--- src/rtl/lzc_word_tx_if.sv ---
// Client-side operand/result handshake plus the word link toward the leading-zero counter.
interface lzc_word_tx_if #(
    parameter int unsigned width = 8,
    parameter int unsigned word  = 4
);
    localparam int unsigned OPW = width * word;
    localparam int unsigned ZW  = $clog2(OPW) + 1;

    // client side
    logic [OPW-1:0] in_data;
    logic           in_mode;
    logic           in_valid;
    logic           in_ready;
    logic [ZW-1:0]  res_zeros;
    logic           res_valid;
    logic           res_err;
    logic           busy;

    // counter side
    logic [width-1:0] data;
    logic             Ivalid;
    logic             mode;
    logic [ZW-1:0]    zeros;
    logic             Ovalid;

    // transmitter view
    modport slave (
        input  in_data, in_mode, in_valid, zeros, Ovalid,
        output in_ready, res_zeros, res_valid, res_err, busy, data, Ivalid, mode
    );

    // client / counter-model view
    modport master (
        output in_data, in_mode, in_valid, zeros, Ovalid,
        input  in_ready, res_zeros, res_valid, res_err, busy, data, Ivalid, mode
    );
endinterface

--- src/rtl/lzc_word_tx.sv ---
// Serialises one operand MSB-word-first to the leading-zero counter, waits for its
// count (with a watchdog) and hands the result back to the client as one pulse.
module lzc_word_tx #(
    parameter int unsigned width   = 8,
    parameter int unsigned word    = 4,
    parameter int unsigned TIMEOUT = 64
) (
    input  logic         clk,
    input  logic         rst,
    lzc_word_tx_if.slave bus
);
    localparam int unsigned OPW = width * word;
    localparam int unsigned KW  = (word > 1) ? $clog2(word) : 1;
    localparam int unsigned CW  = (TIMEOUT > 1) ? $clog2(TIMEOUT) : 1;
    localparam logic [KW-1:0] K_LAST = KW'(word - 1);
    localparam logic [CW-1:0] C_LAST = CW'(TIMEOUT - 1);

    typedef enum logic [1:0] {IDLE, SEND, WAIT, DONE} state_t;

    state_t         state;
    logic [OPW-1:0] shreg;   // remaining words, next one at the top
    logic [KW-1:0]  k;       // index of the word currently on the link
    logic [CW-1:0]  cnt;     // cycles spent in WAIT

    assign bus.in_ready = (state == IDLE);

    // Transaction FSM; every output toward client and counter is a register here.
    always_ff @(posedge clk or posedge rst) begin
        if (rst) begin
            state         <= IDLE;
            shreg         <= '0;
            k             <= '0;
            cnt           <= '0;
            bus.data      <= '0;
            bus.Ivalid    <= 1'b0;
            bus.mode      <= 1'b0;
            bus.res_zeros <= '0;
            bus.res_valid <= 1'b0;
            bus.res_err   <= 1'b0;
            bus.busy      <= 1'b0;
        end else begin
            case (state)
                IDLE: begin
                    if (bus.in_valid) begin
                        // first word goes out straight away; the rest wait in shreg
                        bus.data   <= bus.in_data[OPW-1 -: width];
                        bus.Ivalid <= 1'b1;
                        bus.mode   <= bus.in_mode;
                        bus.busy   <= 1'b1;
                        shreg      <= bus.in_data << width;
                        k          <= '0;
                        state      <= SEND;
                    end
                end
                SEND: begin
                    if (k != K_LAST) begin
                        bus.data <= shreg[OPW-1 -: width];
                        shreg    <= shreg << width;
                        k        <= k + KW'(1);
                    end else begin
                        // last word on the link: the counter may already answer
                        bus.data   <= '0;
                        bus.Ivalid <= 1'b0;
                        cnt        <= '0;
                        if (bus.Ovalid) begin
                            bus.res_zeros <= bus.zeros;
                            bus.res_err   <= 1'b0;
                            bus.res_valid <= 1'b1;
                            state         <= DONE;
                        end else begin
                            state <= WAIT;
                        end
                    end
                end
                WAIT: begin
                    // a real count takes priority over an expiring watchdog
                    if (bus.Ovalid) begin
                        bus.res_zeros <= bus.zeros;
                        bus.res_err   <= 1'b0;
                        bus.res_valid <= 1'b1;
                        state         <= DONE;
                    end else if (cnt == C_LAST) begin
                        bus.res_zeros <= '0;
                        bus.res_err   <= 1'b1;
                        bus.res_valid <= 1'b1;
                        state         <= DONE;
                    end else begin
                        cnt <= cnt + CW'(1);
                    end
                end
                DONE: begin
                    bus.res_valid <= 1'b0;
                    bus.busy      <= 1'b0;
                    state         <= IDLE;
                end
                default: state <= IDLE;
            endcase
        end
    end
endmodule

--- src/flat_wrapper.sv ---
// flat-port wrapper written by rule: the top's interface ports become plain ports
module lzc_word_tx_flat 
#(
    parameter int unsigned width   = 8,
    parameter int unsigned word    = 4,
    parameter int unsigned TIMEOUT = 64
)
  (clk, rst, bus_in_data, bus_in_mode, bus_in_valid, bus_zeros, bus_Ovalid, bus_in_ready, bus_res_zeros, bus_res_valid, bus_res_err, bus_busy, bus_data, bus_Ivalid, bus_mode);
  lzc_word_tx_if #(.width(width), .word(word)) bus_i ();
  input  logic clk;
  input  logic rst;
  input wire logic [$bits(bus_i.in_data)-1:0] bus_in_data;
  input wire logic [$bits(bus_i.in_mode)-1:0] bus_in_mode;
  input wire logic [$bits(bus_i.in_valid)-1:0] bus_in_valid;
  input wire logic [$bits(bus_i.zeros)-1:0] bus_zeros;
  input wire logic [$bits(bus_i.Ovalid)-1:0] bus_Ovalid;
  output wire logic [$bits(bus_i.in_ready)-1:0] bus_in_ready;
  output wire logic [$bits(bus_i.res_zeros)-1:0] bus_res_zeros;
  output wire logic [$bits(bus_i.res_valid)-1:0] bus_res_valid;
  output wire logic [$bits(bus_i.res_err)-1:0] bus_res_err;
  output wire logic [$bits(bus_i.busy)-1:0] bus_busy;
  output wire logic [$bits(bus_i.data)-1:0] bus_data;
  output wire logic [$bits(bus_i.Ivalid)-1:0] bus_Ivalid;
  output wire logic [$bits(bus_i.mode)-1:0] bus_mode;
  assign bus_i.in_data = bus_in_data;
  assign bus_i.in_mode = bus_in_mode;
  assign bus_i.in_valid = bus_in_valid;
  assign bus_i.zeros = bus_zeros;
  assign bus_i.Ovalid = bus_Ovalid;
  assign bus_in_ready = bus_i.in_ready;
  assign bus_res_zeros = bus_i.res_zeros;
  assign bus_res_valid = bus_i.res_valid;
  assign bus_res_err = bus_i.res_err;
  assign bus_busy = bus_i.busy;
  assign bus_data = bus_i.data;
  assign bus_Ivalid = bus_i.Ivalid;
  assign bus_mode = bus_i.mode;
  lzc_word_tx #(.width(width), .word(word), .TIMEOUT(TIMEOUT)) u_core (.clk(clk), .rst(rst), .bus(bus_i));
endmodule
--- config.mk ---
export PLATFORM = ihp-sg13g2
export DESIGN_NAME = lzc_word_tx_flat
export DESIGN_NICKNAME = d
export VERILOG_FILES = /design/src/rtl/lzc_word_tx_if.sv /design/src/rtl/lzc_word_tx.sv /design/src/flat_wrapper.sv
export SDC_FILE = /design/constraint.sdc
export NUM_CORES = 1
export LEC_CHECK = 0
export BUFFER_PORTS_ARGS = -buffer_cell sg13g2_buf_4
export CORE_ASPECT_RATIO = 1.4
export CORE_UTILIZATION = 55
export CTS_CLUSTER_DIAMETER = 120
export DETAILED_ROUTE_END_ITERATION = 7
export PLACE_DENSITY = 0.9
export SLEW_MARGIN = 0
export SYNTH_ARGS = -nofsm -noshare
export SYNTH_HDL_FRONTEND = slang
export SYNTH_SLANG_ARGS = --single-unit
--- constraint.sdc ---
create_clock -name clk -period 4.77 [get_ports clk]
set_input_delay 1.431 -clock clk [delete_from_list [all_inputs] [get_ports clk]]
set_output_delay 1.431 -clock clk [all_outputs]
set_load 0.005 [all_outputs]
==> metrics.txt, run 1 <==
syn nets=282; initial drt markers=112; routed len/inst=25.5 um; first-pass GRT wire length=13,300 um; Worst path slowest cell=buf_1; vias in the first global route=2,053; Post-Syn Instances=239; Final min period=2.34 ns; dpl hpwl=6750 um; layout cell share with drive strength beyond 1=22.9%; initial antenna violation count=0; Post-Layout Inst Area=5580 um^2; Well Taps=0; final setup fails=0; clock sinks=53; crit path DAT=2.46 ns; maximum clock frequency=428 MHz; Final ANT Viol Nets=0; Final Hold Viols=0; Finished Core Util=69.1%; max cap viols=0; most used cell, CP=buf_1; diode count=0; Tightest Pin Transition=0.319 ns; CTS buffer count=9; Metal2 usage=22.2%; Cell Area, Synth=4530 um^2; period utilisation layout=49.0%; Worst Min Path Start=u_core.bus.res_valid; DP Area=5440 um^2; DR vias/cell=6.02; Avg Cell Area, Syn=19.0 um^2; YS warnings=1; post-synthesis sequential area ratio=57.3%; hold path cells=2; slowest stage delay, CP=0.24 ns; Chip Height=142 um; TritonRoute pass-1 iters=4; GRT Total Usage=7.75%; Synth cell types=26; Clock Path Buffers=2; post-CTS sizing=0; CTS root buffer=buf_4; R2R cell count=6; critical path peak fanout=8; status=finished, final reports clean; CP required=4.89 ns; max-fanout violation count=0; area grow syn2layout=23.2%; Die W=112 um; clock latency on the worst-skew pair=0.24 ns; # IOs=63; Synth Register Bits=53; RSZ-0062 raised after global routing=no; initial core utilization=56.1%; DRC errors left=0; setup_tns=0 ns; CP startpoint kind=primary input; reg2reg end=u_core.shreg[16]; Port Buf Inserts=62; Core Area=8080 um^2; hold_buf cts=0; htree depth=3; CP Cell Sequence=buf_4, nor2_1, or2_1, a21oi_2, buf_1, buf_1, mux2_1; setup bufs post-CTS=0; Clock transition at path regs=0.05 ns; Sequential cell area=2600 um^2; most used routing layer=Metal2; largest net degree at the start of global routing=9; Leak=195 nW; Routability Congestion=0.496; DIE AREA=15,900 um^2; most common cell after layout, fill and taps aside=buf_4; Worst Hold Class=reg -> reg; Multi-input gate area=1650 um^2; clk_skew=0.0107 ns; Crit. End Element=flip-flop; RR Startpoint=u_core.state[0]; setup ws final=2.43 ns; Metal3 Use GR=10.3%; grt Metal4 use=0%; most frequent cells in the layout=71 x buf_4, 53 x dfrbpq_1, 36 x o21ai_1; Cell Pwr Density=294 nW/um^2; Crit Path Category=in -> reg; Max Transition Viols Final=0; fillers=371; DRT Wirelength=8240 um; vias post-DR=1,943; Max-slew headroom=87.3%; Rows=28; hold worst-path end=u_core.bus.res_valid; grt total ovfl=0; nets=365; CTS tree=done; maximum resistive drop on vdd=0.00583 V; reg2reg setup slack=3.40 ns; Setup WS pre-CTS=2.20 ns
-- Yosys cell counts, drive strengths merged --
cell     n  area, um^2
a21o    11         140
a21oi    6        59.9
a22oi   14         152
and2     2        18.1
and3     6        76.2
buf     12         156
dfrbpq  53        2600
inv     24         131
mux2    26         472
nand2   23         167
nand2b   2        23.6
nand3    4        36.3
nand3b   1        12.7
nand4    1        10.9
nor2    10        72.6
nor2b    3        30.8
nor4     1        10.9
o21ai   36         327
or2      3        27.2
or4      1        14.5
-- cells by family after synthesis --
| family | synth area share (%) |
|---|---|
| flops | 57.3 |
| mux | 10.4 |
| simple gates | 11.0 |
| compound gates | 15.0 |
| buf+inv | 6.32 |
-- per-layer routing --
layer	up-vias	wire length, um
Metal3	40	3240
Metal4	0	187
Metal5	-	0
Metal2	872	4810
Metal1	1031	-
-- final cells by class --
cell class	count	area share, %
clock inverter	3	0.292
sequential	53	46.5
multi-input combinational	150	29.6
clock buffer	9	2.34
timing repair buffer	84	19.0
inverter	24	2.34
-- worst max-delay path: cells and delay by family --
kind            cells  cell delay (ns)
mux                 1             0.21
compound gates      1             0.11
buf+inv             3             0.53
simple gates        2             0.17
-- registers in the layout, indices dropped and copies added (netlist names) --
name and flops:
u_core.cnt 6, u_core.state 2, u_core.bus.res_zeros 6, u_core.bus.Ivalid 1, u_core.bus.res_valid 1, u_core.shreg 24, u_core.bus.data 8, u_core.bus.res_err 1
u_core.bus.mode 1, u_core.bus.busy 1, u_core.k 2
-- worst max path at each step --
stage | startpoint | end | slack [ns] | cells after the start
floorplan | rst | u_core.bus.Ivalid | 2.20 | 1
global placement | bus_in_valid | u_core.shreg[16] | 2.26 | 7
detailed placement | bus_in_valid | u_core.shreg[16] | 2.20 | 7
CTS | bus_in_valid | u_core.shreg[16] | 2.45 | 7
global route | bus_in_valid | u_core.shreg[22] | 2.39 | 7
finish | bus_in_valid | u_core.shreg[16] | 2.43 | 7
-- power by group --
| group | internal (W) | total (W) | switching, W |
|---|---|---|---|
| Sequential | 0.000879 | 0.000956 | 0.0000769 |
| Clock | 0.0000715 | 0.000164 | 0.0000923 |
| Combinational | 0.000284 | 0.000520 | 0.000236 |
-- per-stage QoR --
stage	power, W	hold WS, ns	std cells
global route	0.00173	0.327	323
finish	0.00164	0.297	323
detailed placement	0.00149	0.287	311
floorplan	0.00131	0.276	239
global placement	0.00145	0.284	311
CTS	0.00165	0.302	323
No activity file was read; power rests on OpenSTA's default activity.
==> run 2: changes to the inputs <==
CORE_UTILIZATION = 49   (was 55)
PLACE_DENSITY = 0.85   (was 0.9)
clock period = 1.9 ns   (was 4.77 ns; I/O delays follow)
==> run 2 against run 1 <==
Compared with the run above:
- setup slack got worse by 1.9 ns
- clock skew down 0.0048 ns
- critical path type is now reg -> reg
- die area is 8.8% higher
- critical path depth unchanged
- largest power group unchanged
- final cell count grew 0.62%
- global-route usage is 1.0 points lower
- register-to-register slack worse by 2.8 ns
==> metrics.txt, run 2 (synthesized netlist as in run 1, its figures left out) <==
RR Startpoint=u_core.state[0]; maximum resistive drop on vdd=0.00655 V; most common cell after layout, fill and taps aside=buf_4; area grow syn2layout=23.5%; Crit. End Element=flip-flop; Rows=29; Setup crit start=u_core.state[0]; critical path buffer and inverter count=3; Max Transition Viols Final=0; TritonRoute pass-1 iters=4; status=finished, final reports clean; Top reg by flops=u_core.shreg; Well Taps=0; most used cell, CP=buf_1; htree depth=3; max cap viols=0; slowest stage delay, CP=0.24 ns; nets=367; Clock transition at path regs=0.05 ns; Core Area=8840 um^2; first-pass GRT wire length=12,900 um; Final ANT Viol Nets=0; RSZ-0062 raised after global routing=no; flip-flop count of the largest register after layout=24; Post-Layout Inst Area=5600 um^2; maximum clock frequency=746 MHz; Max-slew headroom=86.6%; DIE AREA=17,300 um^2; Leak=241 nW; Cell Pwr Density=734 nW/um^2; period utilisation layout=70.5%; setup_tns=0 ns; setup bufs post-CTS=0; Metal2 usage=18.8%; clock sinks=53; most frequent cells in the layout=71 x buf_4, 53 x dfrbpq_1, 36 x o21ai_1; hold_buf cts=0; Die W=116 um; Port Buf Inserts=62; initial drt markers=102; clk_skew=0.00593 ns; largest net degree at the start of global routing=9; CTS root buffer=buf_4; Multi-input gate area=1650 um^2; Metal3 Use GR=9.49%; grt total ovfl=0; max-fanout violation count=0; DR vias/cell=6.00; layout cell share with drive strength beyond 1=23.1%; Crit Path Category=reg -> reg; Chip Height=149 um; # IOs=63; CTS buffer count=9; dpl hpwl=6260 um; DRC errors left=0; vias in the first global route=2,048; Routability Congestion=0.494; Clock Path Buffers=2; CTS tree=done; Final Power=0.00411 W; post-CTS sizing=0; Tightest Pin Transition=0.335 ns; CP top delay family=buffers and inverters; DP Area=5450 um^2; crit path DAT=1.46 ns; clock latency on the worst-skew pair=0.23 ns; Top Registers=u_core.shreg: 24 flops, u_core.bus.data: 8 flops; vias post-DR=1,951; most used routing layer=Metal2; Final Hold Viols=0; Worst path slowest cell=dfrbpq_1; CP Cell Sequence=buf_1, nor2_1, or2_1, a21oi_2, buf_1, buf_1, o21ai_1; grt Metal4 use=0%; critical path peak fanout=8; CP required=2.02 ns; initial core utilization=51.3%; fillers=437; final setup fails=0; DRT Wirelength=7990 um; Final min period=1.34 ns; GRT Total Usage=6.74%; routed len/inst=24.6 um; diode count=0; CP startpoint kind=flip-flop; Worst Hold Class=reg -> reg; initial antenna violation count=0; Sequential cell area=2600 um^2; Worst Min Path Start=u_core.bus.res_valid
==> run 2: cell types whose count changed in the layout (fill, tap and decap cells not counted), sizes merged <==
cell and change:
buf +2
==> run 2: final timing paths <==
path	to	slack (ns)	depth (start not counted)
setup / recovery	u_core.shreg[13]	0.56	7
hold / removal	u_core.bus.res_valid	0.31	2
setup reg to reg	u_core.shreg[13]	0.56	7
hold reg to reg	u_core.bus.res_valid	0.31	2
max in group asynchronous	u_core.bus.data[6]	0.82	4
min in group asynchronous	u_core.bus.Ivalid	0.64	2
==> run 2: metrics by stage <==
| stage | instances | util, % | hold slack, ns | setup WS [ns] |
|---|---|---|---|---|
| floorplan | 239 | - | 0.276 | 0.194 |
| global placement | 313 | 61.7 | 0.289 | 0.402 |
| detailed placement | 313 | 61.7 | 0.294 | 0.368 |
| CTS | 325 | 63.4 | 0.311 | 0.551 |
| global route | 325 | 63.4 | 0.325 | 0.431 |
| finish | 325 | 63.4 | 0.306 | 0.560 |
==> run 2: cell type report <==
| type | count | area share (%) |
|---|---|---|
| Inverter | 24 | 2.33 |
| Timing Repair Buffer | 86 | 19.2 |
| Clock inverter | 3 | 0.292 |
| Clock buffer | 9 | 2.33 |
| Sequential cell | 53 | 46.4 |
| Multi-Input combinational cell | 150 | 29.5 |
==> run 2: power by group <==
group          internal [W]  switching, W
registers           0.00221      0.000188
logic              0.000718      0.000586
clock network      0.000179      0.000232
total               0.00310       0.00101
==> run 2: layer usage <==
metal   vias to the layer above  routed length (um)
Metal4                        0                 132
Metal5                        -                   0
Metal2                      875                4600
Metal3                       39                3260
Metal1                     1037                   -
==> run 2: worst reg2reg max path: cells and delay by family (launching register included) <==
kind | cells | stage delay (ns)
flops | 1 | 0.24
buf+inv | 3 | 0.57
compound gates | 2 | 0.20
simple gates | 2 | 0.21
